**src/rtl/stream_rr_arbiter_if.sv**
```systemverilog
// stream_rr_arbiter_if: requester-side and sink-side signals of the round-robin stream arbiter
interface stream_rr_arbiter_if #(
  parameter int NUM_REQ    = 4,
  parameter int DATA_WIDTH = 8
);
  logic [NUM_REQ*DATA_WIDTH-1:0] in_data;
  logic [NUM_REQ-1:0]            in_valid;
  logic [NUM_REQ-1:0]            in_last;
  logic [NUM_REQ-1:0]            in_ready;
  logic [DATA_WIDTH-1:0]         dout;
  logic                          out_valid;
  logic                          out_last;
  logic                          next_ready;
  logic [$clog2(NUM_REQ)-1:0]    grant_id;
  logic                          busy;
  modport master (
    output in_data, in_valid, in_last, next_ready,
    input  in_ready, dout, out_valid, out_last, grant_id, busy
  );
  modport slave (
    input  in_data, in_valid, in_last, next_ready,
    output in_ready, dout, out_valid, out_last, grant_id, busy
  );
endinterface

```
**src/rtl/stream_rr_arbiter.sv**
```systemverilog
// stream_rr_arbiter: packet-granular round-robin arbiter sharing one valid/ready sink among NUM_REQ requesters
module stream_rr_arbiter #(
  parameter int NUM_REQ    = 4,
  parameter int DATA_WIDTH = 8,
  parameter int MAX_BURST  = 0
) (
  input logic               clk,
  input logic               rst_n,
  stream_rr_arbiter_if.slave bus
);
  localparam int IW = $clog2(NUM_REQ);
  localparam int CW = MAX_BURST == 0 ? 1 : $clog2(MAX_BURST + 1);
  typedef enum logic {IDLE, BUSY} state_t;
  state_t        state_q, state_d;
  logic [IW-1:0] rr_ptr_q, rr_ptr_d, grant_id_q, grant_id_d, off, pick;
  logic [IW:0]   sum;
  logic [CW-1:0] beat_cnt_q, beat_cnt_d;
  logic [NUM_REQ-1:0] rot;
  logic          busy, accept, burst_end;
  always_ff @(posedge clk or negedge rst_n)
    if (!rst_n) begin
      state_q    <= IDLE;
      rr_ptr_q   <= '0;
      grant_id_q <= '0;
      beat_cnt_q <= '0;
    end else begin
      state_q    <= state_d;
      rr_ptr_q   <= rr_ptr_d;
      grant_id_q <= grant_id_d;
      beat_cnt_q <= beat_cnt_d;
    end
  // Rotate requests so bit 0 is rr_ptr, take the lowest set bit, then rotate the index back.
  always_comb begin
    rot = NUM_REQ'({bus.in_valid, bus.in_valid} >> rr_ptr_q);
    off = '0;
    for (int k = NUM_REQ - 1; k >= 0; k--)
      if (rot[k]) off = IW'(k);
    sum  = {1'b0, rr_ptr_q} + {1'b0, off};
    pick = sum >= (IW+1)'(NUM_REQ) ? IW'(sum - (IW+1)'(NUM_REQ)) : sum[IW-1:0];
  end
  assign busy          = state_q == BUSY;
  assign bus.busy      = busy;
  assign bus.grant_id  = grant_id_q;
  assign bus.out_valid = busy && bus.in_valid[grant_id_q];
  assign bus.dout      = bus.in_data[grant_id_q*DATA_WIDTH +: DATA_WIDTH];
  assign bus.in_ready  = (busy && bus.next_ready) ? NUM_REQ'(1) << grant_id_q : '0;
  assign burst_end     = (MAX_BURST != 0) && (beat_cnt_q == CW'(MAX_BURST - 1));
  assign bus.out_last  = bus.out_valid && (bus.in_last[grant_id_q] || burst_end);
  assign accept        = bus.out_valid && bus.next_ready;
  always_comb begin
    state_d    = state_q;
    rr_ptr_d   = rr_ptr_q;
    grant_id_d = grant_id_q;
    beat_cnt_d = beat_cnt_q;
    if (!busy) begin
      if (|bus.in_valid) begin
        state_d    = BUSY;
        grant_id_d = pick;
        beat_cnt_d = '0;
      end
    end else if (accept) begin
      beat_cnt_d = beat_cnt_q + 1'b1;
      if (bus.out_last) begin
        state_d  = IDLE;
        rr_ptr_d = grant_id_q == IW'(NUM_REQ - 1) ? '0 : grant_id_q + 1'b1;
      end
    end
  end
endmodule

```
**src/flat_wrapper.sv**
```systemverilog
// flat-port wrapper written by rule: the top's interface ports become plain ports
module stream_rr_arbiter_flat 
#(
  parameter int NUM_REQ    = 4,
  parameter int DATA_WIDTH = 8,
  parameter int MAX_BURST  = 0
)
  (clk, rst_n, bus_in_data, bus_in_valid, bus_in_last, bus_next_ready, bus_in_ready, bus_dout, bus_out_valid, bus_out_last, bus_grant_id, bus_busy);
  stream_rr_arbiter_if #(.NUM_REQ(NUM_REQ), .DATA_WIDTH(DATA_WIDTH)) bus_i ();
  input logic clk;
  input logic rst_n;
  input wire logic [$bits(bus_i.in_data)-1:0] bus_in_data;
  input wire logic [$bits(bus_i.in_valid)-1:0] bus_in_valid;
  input wire logic [$bits(bus_i.in_last)-1:0] bus_in_last;
  input wire logic [$bits(bus_i.next_ready)-1:0] bus_next_ready;
  output wire logic [$bits(bus_i.in_ready)-1:0] bus_in_ready;
  output wire logic [$bits(bus_i.dout)-1:0] bus_dout;
  output wire logic [$bits(bus_i.out_valid)-1:0] bus_out_valid;
  output wire logic [$bits(bus_i.out_last)-1:0] bus_out_last;
  output wire logic [$bits(bus_i.grant_id)-1:0] bus_grant_id;
  output wire logic [$bits(bus_i.busy)-1:0] bus_busy;
  assign bus_i.in_data = bus_in_data;
  assign bus_i.in_valid = bus_in_valid;
  assign bus_i.in_last = bus_in_last;
  assign bus_i.next_ready = bus_next_ready;
  assign bus_in_ready = bus_i.in_ready;
  assign bus_dout = bus_i.dout;
  assign bus_out_valid = bus_i.out_valid;
  assign bus_out_last = bus_i.out_last;
  assign bus_grant_id = bus_i.grant_id;
  assign bus_busy = bus_i.busy;
  stream_rr_arbiter #(.NUM_REQ(NUM_REQ), .DATA_WIDTH(DATA_WIDTH), .MAX_BURST(MAX_BURST)) u_core (.clk(clk), .rst_n(rst_n), .bus(bus_i));
endmodule
```
**config.mk**
```make
export PLATFORM = ihp-sg13g2
export DESIGN_NAME = stream_rr_arbiter_flat
export DESIGN_NICKNAME = d
export VERILOG_FILES = /design/src/rtl/stream_rr_arbiter_if.sv /design/src/rtl/stream_rr_arbiter.sv /design/src/flat_wrapper.sv
export SDC_FILE = /design/constraint.sdc
export NUM_CORES = 1
export LEC_CHECK = 0
export ABC_AREA = 1
export BUFFER_PORTS_ARGS = -buffer_cell sg13g2_buf_2
export CORE_AREA = 20 20 83 86
export DETAILED_ROUTE_END_ITERATION = 10
export DIE_AREA = 0 0 103 106
export PLACE_DENSITY_LB_ADDON = 0.12
export SETUP_SLACK_MARGIN = 0.02
export SLEW_MARGIN = 0
export SYNTH_ARGS = -nofsm -noshare
export SYNTH_HDL_FRONTEND = slang
export SYNTH_SLANG_ARGS = --single-unit
```
**constraint.sdc**
```tcl
create_clock -name clk -period 1.2 [get_ports clk]
set_input_delay 0.12 -clock clk [delete_from_list [all_inputs] [get_ports clk]]
set_output_delay 0.12 -clock clk [all_outputs]
set_load 0.01 [all_outputs]
```
==> results of run 1 <==
cell families (layout without fill, tap and decap cells):
kind of cell           count (synthesis)  in the layout  share of synthesized area, %
and+or+nand+nor                       68             68                         49.50
AOI/OAI and AO/OA                     22             22                         19.51
buffers and inverters                 13             77                         10.68
DFF                                    5              5                         20.31
critical path, stage by stage (launching register included):
cell and delay (ns):
dfrbpq_1 0.26, nor2_2 0.18, a22oi_1 0.12, a21oi_2 0.09, and2_2 0.12, buf_2 0.09
final cells by class:
class                      count  area share [%]
multi-input combinational     90           47.42
clock inverter                 1          0.3099
clock buffer                   3           1.550
inverter                      10           4.339
sequential                     5           14.15
timing repair buffer          63           32.23
metal layers:
| metal | vias up | wire [um] |
|---|---|---|
| Metal4 | 0 | 76 |
| Metal2 | 411 | 2221 |
| Metal5 | - | 0 |
| Metal3 | 14 | 1876 |
| Metal1 | 506 | - |
power by group:
| part | internal (mW) | switching, mW | total [mW] |
|---|---|---|---|
| Clock | 0.0515 | 0.0429 | 0.0945 |
| Combinational | 0.432 | 0.568 | 1.00 |
| Sequential | 0.330 | 0.0881 | 0.418 |
| Total | 0.813 | 0.699 | 1.51 |
sequential cells by signal, summed over array words and instances (netlist names):
| name | cells |
|---|---|
| u_core.bus.grant_id | 2 |
| u_core.bus.busy | 1 |
| u_core.rr_ptr_q | 2 |
worst min path at each step:
| stage | start | to | slack (ns) | cells after the start |
|---|---|---|---|---|
| after floorplan | rst_n | u_core.bus.busy | 0.22 | 0 |
| after global placement | rst_n | u_core.rr_ptr_q[0] | 0.33 | 1 |
| after detailed placement | rst_n | u_core.rr_ptr_q[0] | 0.33 | 1 |
| after CTS | rst_n | u_core.bus.busy | 0.19 | 1 |
| after global routing | rst_n | u_core.bus.busy | 0.18 | 1 |
| final | rst_n | u_core.bus.grant_id[0] | 0.19 | 1 |
Yosys cell counts, drive strengths merged:
cell type	instances
a21oi	2
a21o	1
inv	10
nor2	5
a22oi	15
or4	1
nor3	2
dfrbpq	5
nand2	40
buf	3
o21ai	4
nand3	16
and2	1
nor2b	1
nand3b	2
stage by stage:
step | instance area, um2 | std cells | setup TNS (ns)
floorplan | 1207 | 108 | 0
global placement | 1718 | 168 | 0
detailed placement | 1718 | 168 | 0
CTS | 1751 | 172 | 0
global route | 1756 | 172 | -0.02314
finish | 1756 | 172 | 0
==> impl_metrics.tcl, run 1 <==
set metrics [dict create \
    clock-sinks 5 \
    grt_use_metal2_pct 13.98 \
    vdd_drop_max_uv 6812 \
    synth_top_cell_area_share_pct 20.31 \
    worst_pin_slew_ns 0.1759 \
    arrival_ns 1.01 \
    cts_root_buf "buf_2" \
    cap_violations 0 \
    rsz0062_at_grt "yes" \
    drv_fanout 0 \
    fin_crit_sh_pct 93.92 \
    endpoint "bus_out_last" \
    grt_max_degree 9 \
    ctsResizeCount 0 \
    cts_tree "done" \
    grt_pass1_wl_um 6501 \
    clk_pin_slew_ns 0.04 \
    pre_cts_ws_ns 0.09921 \
    r2r_slack_ns 0.12 \
    worst_r2r_endpoint "u_core.bus.busy" \
    clk_latency_ns 0.14 \
    fin_skew_ns 0.003069 \
    use_metal4_pct 0 \
    fin_crit_ns 1.127 \
    reg2reg_from "u_core.bus.grant_id[1]" \
    final_nets 216 \
    initial_core_util_pct 31.97 \
    grt_pass1_vias 985 \
    rr_worst_depth 6 \
    cts-buffers-inserted 3 \
    setup_ws_ns 0.07290 \
    required_ns 1.08 \
    postSynthNetCount 151 \
    critPathLaunch "u_core.bus.grant_id[1]" \
    final-max-slew-violation-count 0 \
    p_per_area_mw_per_mm2 860.9 \
    ctsHoldBuffers 0 \
    relSlewSlack_pct 92.98 \
    first_pass_iters 4 \
    ys_top_cells_by_area "dfrbpq_1, nand2_1, a22oi_1, nand3_1, nand2_2" \
    row_count 16 \
    synth_largest_area_cell "dfrbpq_1" \
    post-dp-hpwl_um 3645 \
    worstSetupEndpointType "output port" \
    total_power_mw 1.512 \
    vias_per_cell 5.413 \
    die_area_mm2 0.01092 \
    yosys_warnings 1 \
    timing.fmax_mhz 887.2 \
    finalHoldViolCount 0 \
    initialDrtViolationCount 31 \
    cts_setup_buffers 0 \
    cts-htree-levels 1 \
    seq_area_um2 248.6 \
    critPathKind "flop to output port" \
    top_level_ports 60 \
    use_metal3_pct 8.690 \
    via_count 931 \
    wl_per_cell_um 24.27 \
    hp-class "input port to async pin" \
    antenna_left 0 \
    core-area_mm2 0.003774 \
    portBuffers 59 \
    synth_cell_types 21 \
    crit_path_max_fanout 7 \
    die_y_um 106 \
    overflow 0 \
    avgSynthCellArea_um2 11.17 \
    finalHoldWorstSlack_ns 0.1863 \
    layout_commonest_cell "buf_2" \
    syn_inst 108 \
    start_kind "flop" \
    grt_util_all_layers_pct 5.472 \
    drive_gt1_share_pct 50.00 \
    netlist_area_mm2 0.001207 \
    status "finished clean" \
    area_growth_pct 45.56 \
    grt.busiest_layer "Metal2" \
    leakagePower_nw 128.6 \
    die_w_um 103 \
    most-common-layout-cells "buf_2, nand2_1, nand3_1" \
    antenna_found_initial 0 \
    diodes 0 \
    gp_congestion 0.6091 \
    multi_input_area_um2 832.8 \
    drc_errors 0 \
    fill_cells 275 \
    ys_seq_elements 5 \
    utilization_pct 46.54 \
    setup_viol 0 \
    tapCellCount 0 \
    ys_seq_area_share_pct 20.31 \
    clockBufferDepth 2 \
    routed_wl_um 4174 \
]
(Power assumes the default switching activity.)
==> run 2: changes to the inputs <==
BUFFER_PORTS_ARGS = unset   (was -buffer_cell sg13g2_buf_2)
CTS_BUF_LIST = sg13g2_buf_2 sg13g2_buf_4 sg13g2_buf_8   (was unset)
DONT_BUFFER_PORTS = 1   (was unset)
clock period = 1.01 ns   (was 1.2 ns; I/O delays follow)
==> impl_metrics.tcl, run 2 (synthesized netlist as in run 1, its figures left out) <==
set metrics [dict create \
    status "finished with violations" \
    violations "setup timing" \
    row_count 16 \
    hp-class "input port to async pin" \
    initialDrtViolationCount 53 \
    worstSetupEndpointType "flop" \
    fin_tns_setup_ns -0.03717 \
    arrival_ns 1.03 \
    utilization_pct 38.03 \
    critPathSlowestCell "dfrbpq_2" \
    final-max-slew-violation-count 0 \
    grt_pass1_wl_um 5709 \
    fin_crit_sh_pct 101.7 \
    start_kind "flop" \
    setup_ws_ns -0.01744 \
    portBuffers 0 \
    antenna_left 0 \
    worst_pin_slew_ns 0.2279 \
    vdd_drop_max_uv 5608 \
    post-dp-hpwl_um 3231 \
    most-common-layout-cells "nand2_1, buf_1, nand2_2" \
    antenna_found_initial 0 \
    grt_pass1_vias 848 \
    rr_worst_depth 8 \
    cts-buffers-inserted 3 \
    cpPeakStageDelay_ns 0.21 \
    final_nets 177 \
    dpl_cell_area_mm2 0.001266 \
    critPathBufInv 2 \
    wl_per_cell_um 28.38 \
    grt_max_degree 8 \
    critPathKind "flop to flop" \
    pre_cts_ws_ns -0.02384 \
    layout_commonest_cell "nand2_1" \
    cts-htree-levels 1 \
    tapCellCount 0 \
    via_count 794 \
    required_ns 1.02 \
    core-area_mm2 0.003774 \
    fin_crit_ns 1.027 \
    timing.fmax_mhz 973.3 \
    gp_congestion 0.6008 \
    critPathLaunch "u_core.bus.grant_id[1]" \
    clk_latency_ns 0.14 \
    seq_area_um2 250.4 \
    setup_viol 4 \
    finalHoldWorstSlack_ns 0.04941 \
    die_area_mm2 0.01092 \
    top_level_ports 60 \
    fill_cells 278 \
    ctsHoldBuffers 0 \
    leakagePower_nw 146.9 \
    grt_util_all_layers_pct 4.836 \
    r2r_slack_ns -0.02 \
    cts_root_buf "buf_2" \
    die_y_um 106 \
    crit_path_max_fanout 5 \
    drc_errors 0 \
    first_pass_iters 4 \
    cts_tree "done" \
    drive_gt1_share_pct 30.83 \
    path_cells "buf_2 -> nand2_2 -> inv_4 -> a22oi_1 -> a21oi_2 -> and2_2 -> nand2_2 -> o21ai_1" \
    crit_family "simple AND/OR/NAND/NOR gates" \
    routed_wl_um 3774 \
    clockBufferDepth 2 \
    clock-sinks 5 \
    area_growth_pct 18.95 \
    rsz0062_at_grt "yes" \
    diodes 0 \
    drv_fanout 0 \
    die_w_um 103 \
    crit_path_frequent_cell "nand2_2" \
    final_area_mm2 0.001435 \
    multi_input_area_um2 861.8 \
    vias_per_cell 5.970 \
    relSlewSlack_pct 90.91 \
    fin_skew_ns 0.007350 \
    worst_r2r_endpoint "u_core.rr_ptr_q[1]" \
    overflow 0 \
    p_per_area_mw_per_mm2 1262 \
    cap_violations 0 \
    reg2reg_from "u_core.bus.grant_id[1]" \
    finalHoldViolCount 0 \
    clk_pin_slew_ns 0.04 \
    initial_core_util_pct 31.97 \
]
-- run 2: cell count changes in the layout (fill, tap and decap cells not counted) --
cell      change
dfrbpq_2      +1
buf_2        -56
nand2_2       +7
nor2b_2       +1
buf_1        +15
buf_8         +2
nand2_1       -7
nor2b_1       -1
dfrbpq_1      -1
-- run 2: per-layer routing --
| metal | GRT usage [%] | vias up | wire (um) |
|---|---|---|---|
| Metal5 | 0 | - | 0 |
| Metal1 | - | 426 | - |
| Metal4 | 0 | 0 | 21 |
| Metal3 | 7.702 | 12 | 1663 |
| Metal2 | 12.32 | 356 | 2089 |
-- run 2: area by class of cell --
class / instances / share of cell area, %
Clock buffer: 3 / 1.896
Clock inverter: 1 / 0.3793
Inverter: 10 / 5.310
Multi-Input combinational cell: 90 / 60.05
Sequential cell: 5 / 17.45
Timing Repair Buffer: 24 / 14.92
-- run 2: power breakdown --
group          switching (mW)  internal, mW
clock                  0.0510        0.0612
sequential             0.0935         0.395
combinational           0.699         0.512
-- run 2: timing repair --
item	4_1_cts	5_1_grt
cloned	0	0
endpoints found under the hold margin	0	0
setup buffers	4	6
setup endpoints to repair	3	16
gates resized for setup	3	15
pin swaps	5	15
-- run 2: metrics by stage --
step / std cells / total power, mW
finish: 133 / 1.811
global route: 133 / 1.971
CTS: 128 / 1.704
global placement: 120 / 1.515
detailed placement: 120 / 1.517
floorplan: 108 / 1.290
-- run 2: worst reg2reg max path, stage delays in order (launching register included) --
cell,delay (ns)
dfrbpq_2,0.21
buf_2,0.09
nand2_2,0.07
inv_4,0.05
a22oi_1,0.07
a21oi_2,0.08
and2_2,0.13
nand2_2,0.09
o21ai_1,0.11
-- run 2: how the worst max path moves through the flow --
stage | cells past startpoint | endpoint
finish | 8 | u_core.rr_ptr_q[1]
global route | 11 | u_core.bus.grant_id[0]
CTS | 7 | u_core.rr_ptr_q[1]
detailed placement | 11 | u_core.bus.grant_id[1]
global placement | 11 | u_core.bus.grant_id[1]
floorplan | 7 | u_core.bus.busy
==> run 3: changes to the inputs <==
REMOVE_ABC_BUFFERS = 1   (was unset)
SKIP_CTS_REPAIR_TIMING = 1   (was unset)
==> impl_metrics.tcl, run 3 (synthesized netlist as in run 1, its figures left out) <==
set metrics [dict create \
    first_pass_iters 4 \
    crit_path_max_fanout 6 \
    utilization_pct 38.03 \
    top_level_ports 60 \
    dpl_cell_area_mm2 0.001256 \
    cpPeakStageDelay_ns 0.24 \
    core-area_mm2 0.003774 \
    grt_pass1_wl_um 5457 \
    cap_violations 0 \
    cts_tree "done" \
    clockBufferDepth 2 \
    clk_pin_slew_ns 0.04 \
    drc_errors 0 \
    required_ns 1.04 \
    tapCellCount 0 \
    die_w_um 103 \
    start_kind "flop" \
    cts-htree-levels 1 \
    grt_pass1_vias 812 \
    setup_viol 0 \
    total_power_mw 1.830 \
    fin_skew_ns 0.0004307 \
    relSlewSlack_pct 91.83 \
    clk_latency_ns 0.14 \
    path_cells "inv_4 -> nor2_2 -> a22oi_1 -> a21oi_2 -> and2_2 -> nand2_2 -> a21o_1" \
    post-dp-hpwl_um 3204 \
    p_per_area_mw_per_mm2 1275 \
    area_growth_pct 18.95 \
    finalHoldWorstSlack_ns 0.05608 \
    antenna_found_initial 0 \
    overflow 0 \
    drive_gt1_share_pct 30.83 \
    reg2reg_from "u_core.bus.grant_id[0]" \
    die_y_um 106 \
    final-max-slew-violation-count 0 \
    routed_wl_um 3774 \
    critPathLaunch "u_core.bus.grant_id[0]" \
    portBuffers 0 \
    setup_ws_ns 0.0002717 \
    layout_commonest_cell "nand2_1" \
    wl_metal2_um 2047 \
    critPathSlowestCell "dfrbpq_2" \
    final_area_mm2 0.001435 \
    worstSetupEndpointType "flop" \
    arrival_ns 1.04 \
    grt_util_all_layers_pct 4.720 \
    fin_tns_setup_ns 0 \
    rsz0062_at_grt "yes" \
    row_count 16 \
    metal4_length_um 21 \
    cts_root_buf "buf_2" \
    final_nets 177 \
    metal3_length_um 1705 \
    finalHoldViolCount 0 \
    post-place-cells 119 \
    hp-class "input port to async pin" \
    drv_fanout 0 \
    leakagePower_nw 148.9 \
    cts-buffers-inserted 3 \
    critPathKind "flop to flop" \
    grt_max_degree 9 \
    diodes 0 \
    critPathBufInv 1 \
    most-common-layout-cells "nand2_1, nand3_1, buf_1" \
    die_area_mm2 0.01092 \
    crit_family "simple AND/OR/NAND/NOR gates" \
    fin_crit_ns 1.010 \
    antenna_left 0 \
    timing.fmax_mhz 990.4 \
    layout.cells.non_filler 133 \
    vias_per_cell 6.023 \
    clock-sinks 5 \
    initial_core_util_pct 31.97 \
    pre_cts_ws_ns -0.04330 \
    initialDrtViolationCount 51 \
    status "finished clean" \
    worst_pin_slew_ns 0.2048 \
    gp_congestion 0.6312 \
    vdd_drop_max_uv 10880 \
    via_count 801 \
    wl_per_cell_um 28.38 \
    fin_crit_sh_pct 99.97 \
]
[run 3: changes by cell type in the layout (fill, tap and decap cells not counted)]
| cell | previous run | this run |
|---|---|---|
| buf_1 | 18 | 16 |
| nand2_1 | 23 | 25 |
| nand2_2 | 17 | 15 |
| buf_2 | 7 | 8 |
| buf_4 | 0 | 1 |
| dfrbpq_1 | 2 | 1 |
| dfrbpq_2 | 3 | 4 |
| nor2b_1 | 0 | 1 |
| nor2b_2 | 1 | 0 |
[run 3: path summary, 6_finish.rpt]
kind | to | slack [ns] | cells past startpoint
max | u_core.bus.busy | 0.0003 | 7
min | u_core.bus.busy | 0.06 | 0
max in group asynchronous | u_core.rr_ptr_q[0] | 0.93 | 0
max reg2reg | u_core.bus.busy | 0.0003 | 7
min reg2reg | u_core.bus.grant_id[1] | 0.36 | 2
min in group clk | u_core.rr_ptr_q[1] | 0.10 | 2
[run 3: worst register-to-register path: cells and delay by family, from the launching register on]
| kind | cells | stage delay (ns) |
|---|---|---|
| DFF | 1 | 0.24 |
| AOI/OAI and AO/OA | 3 | 0.30 |
| buffers and inverters | 1 | 0.04 |
| and+or+nand+nor | 3 | 0.31 |
[run 3: power breakdown]
group	switching [mW]	internal [mW]
combinational	0.694	0.532
clock	0.0497	0.0612
sequential	0.0953	0.398
total	0.839	0.991
[run 3: layout make-up]
type,instances,area [um2]
flip-flops and latches,5,252.2
clock buffers,3,27.22
clock inverters,1,5.443
fillers,272,2339
repair buffers,24,223.2
multi-input cells,90,851.0
inverters,10,76.20
[run 3: layer usage]
layer / up-vias / share of wire (%) / global-route usage, %
Metal1: 426 / - / -
Metal2: 367 / 54 / 12.05
Metal3: 8 / 45 / 7.505
Metal4: 0 / 0.56 / 0
Metal5: - / 0 / 0
